### src/rtl/urv_defs.sv
// rtl/urv_defs.sv - shared RISC-V divide funct3 codes and operand constants
package urv_defs;

    localparam logic [2:0]  FUNC_DIV   = 3'b100;
    localparam logic [2:0]  FUNC_DIVU  = 3'b101;
    localparam logic [2:0]  FUNC_REM   = 3'b110;
    localparam logic [2:0]  FUNC_REMU  = 3'b111;

    localparam logic [31:0] INT_MIN_C  = 32'h8000_0000;
    localparam logic [31:0] ALL_ONES_C = 32'hFFFF_FFFF;

endpackage

### src/rtl/urv_div_ctrl_pkg.sv
// rtl/urv_div_ctrl_pkg.sv - state, classification and cache types for the divide controller
package urv_div_ctrl_pkg;

    import urv_defs::*;

    typedef enum logic [1:0] {
        ST_IDLE,
        ST_BUSY,
        ST_RESP
    } div_state_e;

    typedef enum logic [1:0] {
        CLS_ENGINE,
        CLS_DIV0,
        CLS_OVF,
        CLS_HIT
    } div_class_e;

    typedef struct packed {
        logic [31:0] n;
        logic [31:0] d;
        logic        sgn;
        logic [31:0] q;
        logic [31:0] r;
    } div_cache_t;

    function automatic logic fun_is_signed(input logic [2:0] fun);
        return (fun == FUNC_DIV) || (fun == FUNC_REM);
    endfunction

    function automatic logic fun_sel_rem(input logic [2:0] fun);
        return !((fun == FUNC_DIV) || (fun == FUNC_DIVU));
    endfunction

endpackage

### src/rtl/urv_div_classify.sv
// rtl/urv_div_classify.sv - special-case and result-cache compare for an incoming divide request
module urv_div_classify
    import urv_defs::*;
    import urv_div_ctrl_pkg::*;
#(
    parameter bit CACHE_EN = 1'b1
) (
    input  logic [2:0]  fun_i,
    input  logic [31:0] rs1_i,
    input  logic [31:0] rs2_i,
    input  logic        cache_valid_i,
    input  div_cache_t  cache_i,
    output div_class_e  cls_o,
    output logic [31:0] data_o
);

    logic sgn;
    logic sel_rem;

    always_comb begin
        sgn     = fun_is_signed(fun_i);
        sel_rem = fun_sel_rem(fun_i);
        cls_o   = CLS_ENGINE;
        data_o  = '0;
        if (rs2_i == '0) begin
            cls_o  = CLS_DIV0;
            data_o = sel_rem ? rs1_i : ALL_ONES_C;
        end else if (sgn && (rs1_i == INT_MIN_C) && (rs2_i == ALL_ONES_C)) begin
            cls_o  = CLS_OVF;
            data_o = sel_rem ? 32'd0 : INT_MIN_C;
        end else if (CACHE_EN && cache_valid_i && (cache_i.n == rs1_i) &&
                     (cache_i.d == rs2_i) && (cache_i.sgn == sgn)) begin
            // One entry holds both q and r, so DIV after REM on the same operands hits too
            cls_o  = CLS_HIT;
            data_o = sel_rem ? cache_i.r : cache_i.q;
        end
    end

endmodule

### src/rtl/urv_div_ctrl.sv
// rtl/urv_div_ctrl.sv - divide request controller: special cases, result cache, engine handshake
module urv_div_ctrl
    import urv_defs::*;
    import urv_div_ctrl_pkg::*;
#(
    parameter bit CACHE_EN = 1'b1
) (
    input  logic        clk_i,
    input  logic        rst_i,
    input  logic        req_valid_i,
    output logic        req_ready_o,
    input  logic [2:0]  req_fun_i,
    input  logic [31:0] req_rs1_i,
    input  logic [31:0] req_rs2_i,
    input  logic        kill_i,
    output logic        rsp_valid_o,
    input  logic        rsp_ready_i,
    output logic [31:0] rsp_data_o,
    output logic        eng_start_o,
    output logic        eng_abort_o,
    output logic        eng_signed_o,
    output logic [31:0] eng_n_o,
    output logic [31:0] eng_d_o,
    input  logic        eng_done_i,
    input  logic [31:0] eng_q_i,
    input  logic [31:0] eng_r_i
);

    div_state_e  state_q, state_d;
    logic        rsp_valid_q, rsp_valid_d;
    logic [31:0] rsp_data_q, rsp_data_d;
    logic        eng_signed_q, eng_signed_d;
    logic [31:0] eng_n_q, eng_n_d;
    logic [31:0] eng_d_q, eng_d_d;
    logic        sel_rem_q, sel_rem_d;
    div_cache_t  cache_q, cache_d;
    logic        cache_valid_q, cache_valid_d;

    div_class_e  cls;
    logic [31:0] cls_data;
    logic        accept;
    logic        start;
    logic        abort;

    urv_div_classify #(
        .CACHE_EN (CACHE_EN)
    ) u_classify (
        .fun_i         (req_fun_i),
        .rs1_i         (req_rs1_i),
        .rs2_i         (req_rs2_i),
        .cache_valid_i (cache_valid_q),
        .cache_i       (cache_q),
        .cls_o         (cls),
        .data_o        (cls_data)
    );

    assign req_ready_o = (state_q == ST_IDLE) || ((state_q == ST_RESP) && rsp_ready_i);
    assign accept      = req_valid_i && req_ready_o && !kill_i && !rst_i;

    always_comb begin
        state_d       = state_q;
        rsp_valid_d   = rsp_valid_q;
        rsp_data_d    = rsp_data_q;
        eng_signed_d  = eng_signed_q;
        eng_n_d       = eng_n_q;
        eng_d_d       = eng_d_q;
        sel_rem_d     = sel_rem_q;
        cache_d       = cache_q;
        cache_valid_d = cache_valid_q;
        start         = 1'b0;
        abort         = 1'b0;

        case (state_q)
            ST_IDLE: ;
            ST_BUSY: begin
                if (kill_i) begin
                    abort   = !rst_i;
                    state_d = ST_IDLE;
                end else if (eng_done_i) begin
                    rsp_data_d    = sel_rem_q ? eng_r_i : eng_q_i;
                    rsp_valid_d   = 1'b1;
                    cache_d.n     = eng_n_q;
                    cache_d.d     = eng_d_q;
                    cache_d.sgn   = eng_signed_q;
                    cache_d.q     = eng_q_i;
                    cache_d.r     = eng_r_i;
                    cache_valid_d = 1'b1;
                    state_d       = ST_RESP;
                end
            end
            ST_RESP: begin
                if (kill_i || rsp_ready_i) begin
                    rsp_valid_d = 1'b0;
                    state_d     = ST_IDLE;
                end
            end
            default: state_d = ST_IDLE;
        endcase

        // Acceptance overrides the RESP hand-off so back-to-back requests keep streaming
        if (accept) begin
            if (cls == CLS_ENGINE) begin
                start        = 1'b1;
                eng_signed_d = fun_is_signed(req_fun_i);
                eng_n_d      = req_rs1_i;
                eng_d_d      = req_rs2_i;
                sel_rem_d    = fun_sel_rem(req_fun_i);
                rsp_valid_d  = 1'b0;
                state_d      = ST_BUSY;
            end else begin
                rsp_data_d  = cls_data;
                rsp_valid_d = 1'b1;
                state_d     = ST_RESP;
            end
        end
    end

    always_ff @(posedge clk_i) begin
        if (rst_i) begin
            state_q       <= ST_IDLE;
            rsp_valid_q   <= 1'b0;
            rsp_data_q    <= '0;
            eng_signed_q  <= 1'b0;
            eng_n_q       <= '0;
            eng_d_q       <= '0;
            sel_rem_q     <= 1'b0;
            cache_q       <= '0;
            cache_valid_q <= 1'b0;
        end else begin
            state_q       <= state_d;
            rsp_valid_q   <= rsp_valid_d;
            rsp_data_q    <= rsp_data_d;
            eng_signed_q  <= eng_signed_d;
            eng_n_q       <= eng_n_d;
            eng_d_q       <= eng_d_d;
            sel_rem_q     <= sel_rem_d;
            cache_q       <= cache_d;
            cache_valid_q <= cache_valid_d;
        end
    end

    // Operands are shown live in the start cycle so the engine can sample them with the pulse
    assign eng_start_o  = start;
    assign eng_abort_o  = abort;
    assign eng_signed_o = start ? fun_is_signed(req_fun_i) : eng_signed_q;
    assign eng_n_o      = start ? req_rs1_i : eng_n_q;
    assign eng_d_o      = start ? req_rs2_i : eng_d_q;
    assign rsp_valid_o  = rsp_valid_q;
    assign rsp_data_o   = rsp_data_q;

endmodule
### config.mk
export PLATFORM = ihp-sg13g2
export DESIGN_NAME = urv_div_ctrl
export DESIGN_NICKNAME = d
export VERILOG_FILES = /design/src/rtl/urv_defs.sv /design/src/rtl/urv_div_ctrl_pkg.sv /design/src/rtl/urv_div_classify.sv /design/src/rtl/urv_div_ctrl.sv
export SDC_FILE = /design/constraint.sdc
export NUM_CORES = 1
export LEC_CHECK = 0
export BUFFER_PORTS_ARGS = -buffer_cell sg13g2_buf_1
export CORE_UTILIZATION = 39
export DETAILED_ROUTE_END_ITERATION = 7
export PLACE_DENSITY_LB_ADDON = 0.2
export SYNTH_ARGS = -nofsm -noshare
export SYNTH_HDL_FRONTEND = slang
export SYNTH_SLANG_ARGS = --single-unit
### constraint.sdc
create_clock -name clk_i -period 6.2 [get_ports clk_i]
set_input_delay 1.86 -clock clk_i [delete_from_list [all_inputs] [get_ports clk_i]]
set_output_delay 1.86 -clock clk_i [all_outputs]
set_load 0.05 [all_outputs]
==> key figures, run 1 <==
Run status
  – Result of the run: finished clean

Pwr
  – Worst-case vdd ir drop: between 6000 and 7000 µV
  – Total power divided by cell area: approximately 130 nW/µm²
  – Switching part of the total: 0.1755
  – Static leakage: 1939 nW
  – Combinational share of power: 0.069
  – Fraction of power consumed by sequential logic: 0.567
  – Clock group share of total power: 0.364
  – P_sw: 0.0006355 W
  – Internal power: 0.002984 W

Timing
  – Clock skew: 0.009508 ns
  – Final slew viol count: 0
  – Fin. Hold Viols: 0
  – Final worst setup slack: 0.2239 ns
  – Clock period minus final worst setup slack: approximately 6 ns
  – Maximum clock frequency: 167.3 MHz
  – Worst slew margin relative to its limit: 0.8178
  – Unrepaired setup endpoints after global routing: no
  – Slew at the pin closest to its max-slew limit: around 0.46 ns
  – Total setup violations reported at the end of the flow: 0
  – Fraction of the cycle the final worst path needs: 0.9639
  – Final TNS setup: 0 ns
  – Max-fanout violation count: 0

Detailed routing
  – DRC violation total after the first TritonRoute iteration: slightly below 600
  – Per-cell routed wire length: between 30 and 40 µm
  – Total Wirelength: 59620 µm
  – Number of remaining DRC errors: 0
  – Pre-antenna DRT Iters: 5
  – Vias per std cell: 5.740
  – Number of vias after detailed routing: 11044
  – Routed Antenna Nets: 0

CTS
  – CTS HTree Levels: 3
  – Number of CTS-inserted buffers: 38
  – Deepest clock path buffer count: 3
  – Postcts setup bufs: 0
  – Cts hold-fix bufs: 0
  – Clock-pin transition on the worst setup and hold timing paths: 0.02 ns
  – Clock sink count: 231
  – Clock latency of the later-clocked register in the worst-skew pair: 0.30 ns
  – Cells resized by post-CTS repair: 0
  – TritonCTS clock tree: done
  – Clk Tree Root Cell: buf_8

Placed design
  – Count of placed standard cells including taps: 1882
  – Placer Congestion: between 0.5 and 0.6
  – Post-DP HPWL: 48920 µm
  – Worst setup slack after placement: 0.2180 ns
  – Buffers on Ports: 237

Final layout
  – Final core utilization: 0.4877
  – Fin nets: 2059
  – Finished Layout Cells: roughly 1900
  – Antenna diode instance count: 0
  – Synth-to-Final Area Change: 23.84%
  – Fillers: 3393
  – Commonest cells after routing, fill and taps aside: 362 x buf_1, 306 x nand2_1, 231 x dfrbpq_1, 231 x tiehi, 224 x a21oi_1
  – Leading cell type in the layout, fill and taps excluded: buf_1
  – Fraction of layout instances using a drive strength above 1: 0.03950

Global route
  – Vias in the first global route: 11639
  – Largest net degree at the start of global routing: 9
  – Wire length of the first global-routing pass: between 80000 and 90000 µm
  – Remaining Overflow, GRT: 0
  – Total GRT Usage: 0.1022
  – Number of antenna violations at the first check in global routing: 0

Die
  – I/O pin total: 238
  – Die area: 75490 µm²
  – Std-Cell Core Area: ~57000 µm²
  – Vertical extent of the die: 274.8 µm
  – Number of well taps: 0
  – Cell Rows: 63
  – Die Span X: 274.8 µm
  – Effective utilization at floorplan: 0.3938

Min path
  – HP Class: reg2reg
  – Hold-critical path depth: 2
  – Min-Delay Endpoint: cache_q[81]
  – Source of the worst hold timing path: eng_d_q[16]

Synth
  – Synthesis Warnings: 1
  – Sequential fraction of the synthesis area: 0.5048
  – Number of library cell types mapped by synthesis: 34
  – Gate count after technology mapping: ~1400
  – Ys flop type: dfrbpq_1
  – Combined area of all synthesized cells: 22420 µm²
  – Number of flip-flops and latches in the synthesized netlist: 231
  – Synth Area per Inst: 16.33 µm²

Critical path
  – Maximum fanout along the worst path: 8
  – Type of the worst setup path: in2out
  – Capture instance of the worst register-to-register path: rsp_data_o[0]
  – Setup crit end kind: primary output
  – Setup slack, reg-to-reg: 3.76 ns
  – Register-to-Register Path Depth: 10
  – Crit path DAT: 4.12 ns
  – Required time reported for the critical path endpoint: about 4.3 ns
  – Worst Setup Start Kind: primary input
  – Crit Reg-Reg Startpoint: cache_q[105]

Run
  – Number of max-capacitance violations reported: 0
==> cell families after synthesis <==
logic type	Yosys count	synth area share
and+or+nand+nor	624	0.2366
AOI/OAI and AO/OA	295	0.1264
DFF	231	0.5048
buffers and inverters	107	0.04508
muxes	73	0.05957
xor gates and xnor gates	42	0.02720
other	1	0.0003238
==> layer usage <==
layer   wire length [µm]  up-vias  track usage
Metal4              1558        6    0.0007354
Metal3             27960      232       0.1709
Metal1                 -     5741            -
Metal5                65        -            0
Metal2             30040     5065       0.2444
==> power groups by stage <==
stage	Combinational, W	Sequential, W	Clock, W
3_5_place_dp	0.000248	0.00207	0
3_3_place_gp	0.000247	0.00207	0
6_report	0.000249	0.00205	0.00132
4_1_cts	0.000249	0.00205	0.00133
5_1_grt	0.000273	0.00205	0.00139
2_1_floorplan	0.000150	0.00207	0
==> state kept, by name, summed over array words and instances, names as in the netlist <==
signal,count
rsp_data_o,32
cache_q,129
eng_signed_q,1
rsp_valid_o,1
sel_rem_q,1
state_q,2
eng_n_q,32
eng_d_q,32
cache_valid_q,1
==> final cells by class <==
type	count	area [µm²]	share of cell area
multi-input cells	1034	10080	0.3632
clock inverters	1	5.443	0.0001961
clock buffers	41	1664	0.05993
flip-flops and latches	231	11320	0.4076
inverters	5	27.22	0.0009804
tie cells	231	1677	0.06039
repair buffers	381	2988	0.1076
==> stage by stage <==
stage | total power [W] | hold WS, ns | area (µm²)
3_3_place_gp | 0.002316 | 0.2845 | 26090
2_1_floorplan | 0.002218 | 0.2732 | 24090
5_1_grt | 0.003711 | 0.3080 | 27760
3_5_place_dp | 0.002317 | 0.2877 | 26090
6_report | 0.003621 | 0.2921 | 27760
4_1_cts | 0.003633 | 0.2967 | 27760
==> worst max-delay path, stage by stage <==
cell and delay (ns):
buf_1 0.16, xnor2_1 0.19, nand4_1 0.21, nor4_2 0.21, nand4_1 0.27, or3_1 0.27
nand3_1 0.11, buf_8 0.12, buf_2 0.13, buf_2 0.18, mux2_1 0.21, buf_1 0.19
==> cell usage after synthesis (4+ instances only) <==
library cell | n | area [µm²]
inv_1 | 5 | 27.22
nor4_1 | 25 | 272.2
buf_8 | 8 | 188.7
nand3_1 | 8 | 72.58
o21ai_1 | 35 | 317.5
xnor2_1 | 33 | 479.0
nor2b_2 | 6 | 76.20
xor2_1 | 9 | 130.6
dfrbpq_1 | 231 | 11320
nand2_1 | 306 | 2221
nand2b_1 | 84 | 762.0
mux2_2 | 6 | 119.8
buf_4 | 4 | 58.06
nor2b_1 | 96 | 870.9
nand4_1 | 42 | 457.2
buf_2 | 4 | 36.29
mux2_1 | 67 | 1216
nor3_1 | 7 | 63.50
a21oi_1 | 224 | 2032
a22oi_1 | 9 | 97.64
and2_1 | 27 | 244.9
a221oi_1 | 24 | 348.4
buf_1 | 84 | 609.6
nor2_1 | 9 | 65.32
==> worst max-delay path by stage <==
stage / start / end
2_1_floorplan: req_rs2_i[15] / eng_d_o[0]
3_3_place_gp: req_rs1_i[15] / eng_n_o[27]
3_5_place_dp: req_rs1_i[15] / eng_n_o[23]
4_1_cts: req_rs1_i[15] / eng_n_o[23]
5_1_grt: req_rs1_i[15] / eng_n_o[23]
6_report: req_rs1_i[15] / eng_n_o[23]
Power figures use the tool's default switching activity.
==> run 2, diff against run 1 <==
--- a/config.mk
+++ b/config.mk
@@ -5,7 +5,9 @@
 export SDC_FILE = /design/constraint.sdc
 export NUM_CORES = 1
 export LEC_CHECK = 0
+export ABC_AREA = 1
 export BUFFER_PORTS_ARGS = -buffer_cell sg13g2_buf_1
+export CORE_ASPECT_RATIO = 0.75
 export CORE_UTILIZATION = 39
 export DETAILED_ROUTE_END_ITERATION = 7
 export PLACE_DENSITY_LB_ADDON = 0.2
==> run 2 against run 1 <==
Net effect: register-to-register slack better by 0.13 ns; power up 6.5%; routed wire length up 9.7%; worst hold slack hardly changed; clock-buffer cell count is the same; fmax is 1.3% higher; clock power rose by 11%; sequential share of layout area shrank 4.5 points; area after synthesis up 10%; critical endpoint is now eng_d_o[3]; largest power group unchanged.
==> key figures, run 2 <==
Die
  – Die Span X: 325.5 µm (+18%)
  – Cell Rows: 57 (-9.5%)
  – Std-Cell Core Area: 62470 µm² (+9.7%)
  – Vertical extent of the die: 252.9 µm (-8.0%)
  – I/O pin total: 238 (unchanged)
  – Effective utilization at floorplan: 0.3952 (+0.001433)
  – Die area: 82320 µm² (+9.1%)
  – Number of well taps: 0 (unchanged)

Synth
  – Sequential fraction of the synthesis area: 0.4584 (-0.04646)
  – Leading area contributor after synthesis: dfrbpq_1
  – Most common cell in the netlist: inv_1
  – Synth Area per Inst: 13.46 µm² (-18%)
  – Cells taking the most area after synthesis: dfrbpq_1 46%, a21oi_1 8.8%, o21ai_1 7.6%
  – Synthesis Warnings: 1 (unchanged)
  – Ys flop type: dfrbpq_1
  – Gate count after technology mapping: 1834 (+34%)
  – Number of flip-flops and latches in the synthesized netlist: 231 (unchanged)
  – Combined area of all synthesized cells: 24690 µm² (+10%)
  – Commonest cells in the netlist: 255 x inv_1, 240 x a21oi_1, 232 x nand2_1
  – Top cell type's share of synthesized area: 0.4584 (-0.04646)
  – Number of library cell types mapped by synthesis: 30 (-12%)

Critical path
  – Worst Setup Start Kind: primary input
  – Maximum fanout along the worst path: 8 (unchanged)
  – Setup crit end kind: primary output
  – Crit path DAT: 4.04 ns (-0.08 ns)
  – Type of the worst setup path: in2out
  – Required time reported for the critical path endpoint: 4.34 ns (about the same)

Timing
  – Fin. Hold Viols: 0 (unchanged)
  – Final TNS setup: 0 ns (unchanged)
  – Max-fanout violation count: 0 (unchanged)
  – Maximum clock frequency: 169.5 MHz (+1.3%)
  – Clock period minus final worst setup slack: 5.901 ns (-0.07542 ns)
  – Final slew viol count: 0 (unchanged)
  – Smallest hold slack: 0.2917 ns (-0.0003890 ns)
  – Clock skew: 0.005311 ns (-0.004197 ns)
  – Worst slew margin relative to its limit: 0.7556 (-0.06221)
  – Slew at the pin closest to its max-slew limit: 0.6128 ns (+0.1560 ns)
  – Total setup violations reported at the end of the flow: 0 (unchanged)
  – Fraction of the cycle the final worst path needs: 0.9517 (-0.01216)
  – Unrepaired setup endpoints after global routing: no

CTS
  – Deepest clock path buffer count: 3 (unchanged)
  – Cts hold-fix bufs: 0 (unchanged)
  – Clk Tree Root Cell: buf_16
  – Clock-pin transition on the worst setup and hold timing paths: 0.02 ns (about the same)
  – Postcts setup bufs: 0 (unchanged)
  – TritonCTS clock tree: done
  – Clock sink count: 231 (unchanged)
  – Cells resized by post-CTS repair: 0 (unchanged)
  – CTS HTree Levels: 3 (unchanged)
  – Clock latency of the later-clocked register in the worst-skew pair: 0.26 ns (-0.04 ns)
  – Number of CTS-inserted buffers: 38 (unchanged)

Final layout
  – Antenna diode instance count: 0 (unchanged)
  – Synth-to-Final Area Change: 26.26%
  – Fillers: 3804 (+12%)
  – Leading cell type in the layout, fill and taps excluded: buf_1
  – Final core utilization: 0.4990 (+0.01135)
  – Fin nets: 2531 (+23%)
  – Largest register by flop count: cache_q
  – Fraction of layout instances using a drive strength above 1: 0.07179 (+0.03229)
  – Max FFs per register: 129 (unchanged)
  – Cell area after layout: 31170 µm² (+12%)
  – Commonest cells after routing, fill and taps aside: 338 x buf_1, 256 x inv_1, 240 x a21oi_1, 232 x nand2_1

Detailed routing
  – Metal2 wire length: 31750 µm (+5.7%)
  – Total Wirelength: 65380 µm (+9.7%)
  – Number of remaining DRC errors: 0 (unchanged)
  – Number of vias after detailed routing: 12989 (+18%)
  – Per-cell routed wire length: 27.29 µm (-12%)
  – Routed Antenna Nets: 0 (unchanged)
  – Pre-antenna DRT Iters: 5 (unchanged)
  – Metal4 layer wire length in the routed design: 1247 µm (-20%)
  – Vias per std cell: 5.421 (-5.6%)
  – Sum of Metal3 wire segment lengths after detailed routing: 32330 µm (+16%)
  – DRC violation total after the first TritonRoute iteration: 760 (+30%)

Placed design
  – Post-DP HPWL: 55020 µm (+12%)
  – Placer Congestion: 0.5573 (-3.2%)
  – Buffers on Ports: 237 (unchanged)
  – Area of placed instances: 29310 µm² (+12%)

Pwr
  – Worst-case vdd ir drop: 8412 µV (+39%)
  – Static leakage: 2100 nW (+8.3%)
  – Total power after layout: 0.003855 W (+6.5%)
  – Total power divided by cell area: 123.7 nW/µm² (-5.2%)

Global route
  – Number of antenna violations at the first check in global routing: 0 (unchanged)
  – Remaining Overflow, GRT: 0 (unchanged)
  – Vias in the first global route: 13450 (+16%)
  – Wire length of the first global-routing pass: 96960 µm (+9.9%)
  – Largest net degree at the start of global routing: 9 (unchanged)
  – Total GRT Usage: 0.1024 (+0.0001755)

Min path
  – HP Class: reg2reg

Run
  – Number of max-capacitance violations reported: 0 (unchanged)

Run status
  – Result of the run: finished clean
[run 2: cell count changes in the layout (fill, tap and decap cells not counted), sizes merged, moves of 26 or more]
cell,previous run,this run
o21ai,35,207
nor3,7,50
nand2b,84,39
a21oi,224,288
inv,6,265
nand2,306,233
nor2b,102,76
buf,422,449
mux2,73,0
nor2,10,227
and2,27,1
[run 2: cell type report]
class / instances / area, µm² / area share
tie cells: 231 / 1677 / 0.05378
clock inverters: 1 / 5.443 / 0.0001746
clock buffers: 41 / 1860 / 0.05966
inverters: 264 / 1461 / 0.04686
repair buffers: 408 / 4066 / 0.1304
multi-input cells: 1220 / 10790 / 0.3460
flip-flops and latches: 231 / 11320 / 0.3630
[run 2: kinds of logic (layout without fill, tap and decap cells)]
| group | after synthesis | in the layout | share of synthesized area |
|---|---|---|---|
| buffers and inverters | 382 | 714 | 0.1044 |
| AOI/OAI and AO/OA | 496 | 496 | 0.1931 |
| xor gates and xnor gates | 32 | 32 | 0.01881 |
| DFF | 231 | 231 | 0.4584 |
| and+or+nand+nor | 692 | 692 | 0.2250 |
| other | 1 | 231 | 0.0002940 |
[run 2: critical path: stages]
cell and delay (ns):
buf_1 0.08, inv_1 0.15, nor4_1 0.37, nand2_1 0.17
nor2_1 0.09, nand2_1 0.07, nor3_2 0.20, nor2_1 0.08
nand2_1 0.06, nor2b_2 0.08, inv_4 0.08, buf_1 0.19
buf_1 0.23, nor2_1 0.09, a21oi_2 0.08, inv_1 0.06
buf_8 0.09
[run 2: power by group]
| group | switching, W | internal, W |
|---|---|---|
| clock | 0.000492 | 0.000963 |
| combinational | 0.000218 | 0.000111 |
| sequential | 0.0000115 | 0.00206 |
| total | 0.000722 | 0.00313 |
[run 2: routing by layer]
metal   part of all wire  global-route usage
Metal5           0.00084                   0
Metal3              0.49              0.1843
Metal4             0.019           0.0004142
Metal2              0.49              0.2283
[run 2: worst paths after layout]
kind	to	cells after the start	slack, ns	start
worst min register to register	cache_q[63]	2	0.29	cache_q[63]
worst max-delay path	eng_d_o[3]	17	0.30	req_rs2_i[31]
worst min-delay path	cache_q[63]	2	0.29	cache_q[63]
worst max register to register	rsp_data_o[11]	12	3.89	state_q[0]
[run 2: metrics by stage]
stage,instances,setup slack (ns)
floorplan,2064,0.9604
global placement,2354,0.4258
detailed placement,2354,0.3438
CTS,2396,0.3421
global route,2396,0.08270
finish,2396,0.2993
==> run 3, diff against run 2 <==
--- a/config.mk
+++ b/config.mk
@@ -5,7 +5,7 @@
 export SDC_FILE = /design/constraint.sdc
 export NUM_CORES = 1
 export LEC_CHECK = 0
-export ABC_AREA = 1
+export ABC_AREA = 0
 export BUFFER_PORTS_ARGS = -buffer_cell sg13g2_buf_1
 export CORE_ASPECT_RATIO = 0.75
 export CORE_UTILIZATION = 39
==> run 3 against run 2 <==
Net effect: fmax up 1.6%; sequential cell count did not move; via count is 16% lower; routed wire length down 9.8%; clock skew grew 0.0046 ns; setup slack improved by 0.092 ns; critical endpoint is now eng_n_o[1]; non-clock buffer count decreased by 34; critical path depth is 6 lower; highest routed layer unchanged; first-iteration DRC count fell by 30%; clock-buffer cell count unchanged; combinational power fell by 20%.
==> key figures, run 3 (synthesis gave the netlist of run 1 again) <==
Timing
  – Unrepaired setup endpoints after global routing: no
  – Clock skew: 0.009875 ns (+0.004564 ns)
  – Worst slew margin relative to its limit: 0.7836 (+0.02800)
  – Slew at the pin closest to its max-slew limit: 0.5425 ns (-0.07021 ns)
  – Total setup violations reported at the end of the flow: 0 (unchanged)
  – Final TNS setup: 0 ns (unchanged)
  – Max-fanout violation count: 0 (unchanged)
  – Fin. Hold Viols: 0 (unchanged)
  – Final slew viol count: 0 (unchanged)
  – Maximum clock frequency: 172.2 MHz (+1.6%)
  – Clock period minus final worst setup slack: 5.809 ns (-0.09187 ns)
  – Fraction of the cycle the final worst path needs: 0.9369 (-0.01482)

Global route
  – Number of antenna violations at the first check in global routing: 0 (unchanged)
  – Largest net degree at the start of global routing: 9 (unchanged)
  – Vias in the first global route: 11522 (-14%)
  – Total GRT Usage: 0.1010 (-0.001472)
  – Remaining Overflow, GRT: 0 (unchanged)
  – Wire length of the first global-routing pass: 86980 µm (-10%)

CTS
  – Deepest clock path buffer count: 3 (unchanged)
  – Clock latency of the later-clocked register in the worst-skew pair: 0.30 ns (+0.04 ns)
  – Number of CTS-inserted buffers: 38 (unchanged)
  – Clk Tree Root Cell: buf_8
  – CTS HTree Levels: 3 (unchanged)
  – Clock-pin transition on the worst setup and hold timing paths: 0.02 ns (about the same)
  – Cells resized by post-CTS repair: 0 (unchanged)
  – Cts hold-fix bufs: 0 (unchanged)
  – Postcts setup bufs: 0 (unchanged)
  – Clock sink count: 231 (unchanged)
  – TritonCTS clock tree: done

Detailed routing
  – Pre-antenna DRT Iters: 4 (-1)
  – Number of remaining DRC errors: 0 (unchanged)
  – Vias per std cell: 5.658 (+4.4%)
  – DRC violation total after the first TritonRoute iteration: 533 (-30%)
  – Routed Antenna Nets: 0 (unchanged)
  – Total Wirelength: 58960 µm (-9.8%)
  – Number of vias after detailed routing: 10847 (-16%)
  – Per-cell routed wire length: 30.76 µm (+13%)

Pwr
  – Worst-case vdd ir drop: 2079 µV (-75%)
  – Static leakage: 1899 nW (-9.6%)
  – Total power divided by cell area: 129.2 nW/µm² (+4.5%)

Final layout
  – Antenna diode instance count: 0 (unchanged)
  – Leading cell type in the layout, fill and taps excluded: buf_1
  – Synth-to-Final Area Change: 25.59%
  – Fillers: 3338 (-12%)
  – Fraction of layout instances using a drive strength above 1: 0.05321 (-0.01858)
  – FF+latch area: 11320 µm² (unchanged)
  – Largest register by flop count: cache_q
  – Area of combinational cells with multiple inputs: 10080 µm² (-6.5%)
  – Final core utilization: 0.4989 (about the same)
  – Commonest cells after routing, fill and taps aside: 329 x buf_1, 306 x nand2_1, 231 x dfrbpq_1, 231 x tiehi, 224 x a21oi_1
  – Fin nets: 2052 (-19%)
  – Max FFs per register: 129 (unchanged)

Critical path
  – Maximum fanout along the worst path: 8 (unchanged)
  – Worst Setup Start Kind: primary input
  – Required time reported for the critical path endpoint: 4.34 ns (about the same)
  – Setup crit end kind: primary output
  – Crit path DAT: 3.95 ns (-0.09 ns)
  – Type of the worst setup path: in2out

Run
  – Number of max-capacitance violations reported: 0 (unchanged)

Placed design
  – Buffers on Ports: 237 (unchanged)
  – Post-DP HPWL: 48350 µm (-12%)
  – Placer Congestion: 0.5603 (+0.54%)

Die
  – Std-Cell Core Area: 56440 µm² (-9.7%)
  – Vertical extent of the die: 242.6 µm (-4.1%)
  – Number of well taps: 0 (unchanged)
  – Cell Rows: 54 (-5.3%)
  – Die Span X: 311.8 µm (-4.2%)
  – I/O pin total: 238 (unchanged)
  – Effective utilization at floorplan: 0.3972 (+0.001985)
  – Die area: 75660 µm² (-8.1%)

Min path
  – HP Class: reg2reg

Run status
  – Result of the run: finished clean
-- run 3: cell types whose count changed in the layout (fill, tap and decap cells not counted), sizes merged, moves of 26 or more --
cell | before | now
a21oi | 288 | 224
mux2 | 0 | 73
buf | 449 | 415
nand2 | 233 | 306
nor2 | 227 | 10
inv | 265 | 6
nor2b | 76 | 102
nor3 | 50 | 7
o21ai | 207 | 35
and2 | 1 | 27
nand2b | 39 | 84
-- run 3: critical path, cell delays in order --
cell and delay (ns):
buf_1 0.15, xnor2_1 0.20, nand4_1 0.21, nor4_2 0.17, nand4_1 0.17, or3_1 0.26
nand3_1 0.10, buf_2 0.17, buf_1 0.24, mux2_1 0.22, buf_1 0.19
-- run 3: routing by layer --
metal	part of all wire	global-route usage	vias up	wire length, µm
Metal5	0.00031	0	-	18
Metal4	0.016	0.0005708	2	934
Metal3	0.48	0.1757	157	28250
Metal2	0.50	0.2331	4963	29760
Metal1	-	-	5725	-
-- run 3: worst paths after layout --
kind / startpoint / endpoint / slack [ns] / cells past startpoint
worst max-delay path: req_rs1_i[15] / eng_n_o[1] / 0.39 / 11
worst min-delay path: eng_n_q[18] / cache_q[115] / 0.29 / 2
worst max register to register: cache_q[121] / rsp_data_o[27] / 3.75 / 11
worst min register to register: eng_n_q[18] / cache_q[115] / 0.29 / 2
-- run 3: per-stage QoR --
step / total power, W / setup slack, ns / cell area (µm²) / hold slack, ns / instances
after floorplan: 0.002218 / 1.080 / 24090 / 0.2732 / 1603
after global placement: 0.002331 / 0.4140 / 26480 / 0.2810 / 1875
after detailed placement: 0.002332 / 0.3705 / 26480 / 0.2846 / 1875
after CTS: 0.003652 / 0.3580 / 28150 / 0.2900 / 1917
after global routing: 0.003729 / 0.2019 / 28150 / 0.3102 / 1917
final: 0.003638 / 0.3911 / 28150 / 0.2901 / 1917
-- run 3: layout make-up --
cell class	instances	share of cell area
multi-input combinational	1034	0.3581
inverter	5	0.0009667
timing repair buffer	374	0.1201
tie	231	0.05955
clock inverter	1	0.0001933
sequential	231	0.4019
clock buffer	41	0.05910
-- run 3: where the power goes --
part           switching (W)  internal [W]  total, W
clock network       0.000464      0.000856   0.00132
registers         0.00000826       0.00204   0.00205
logic               0.000166     0.0000976  0.000264
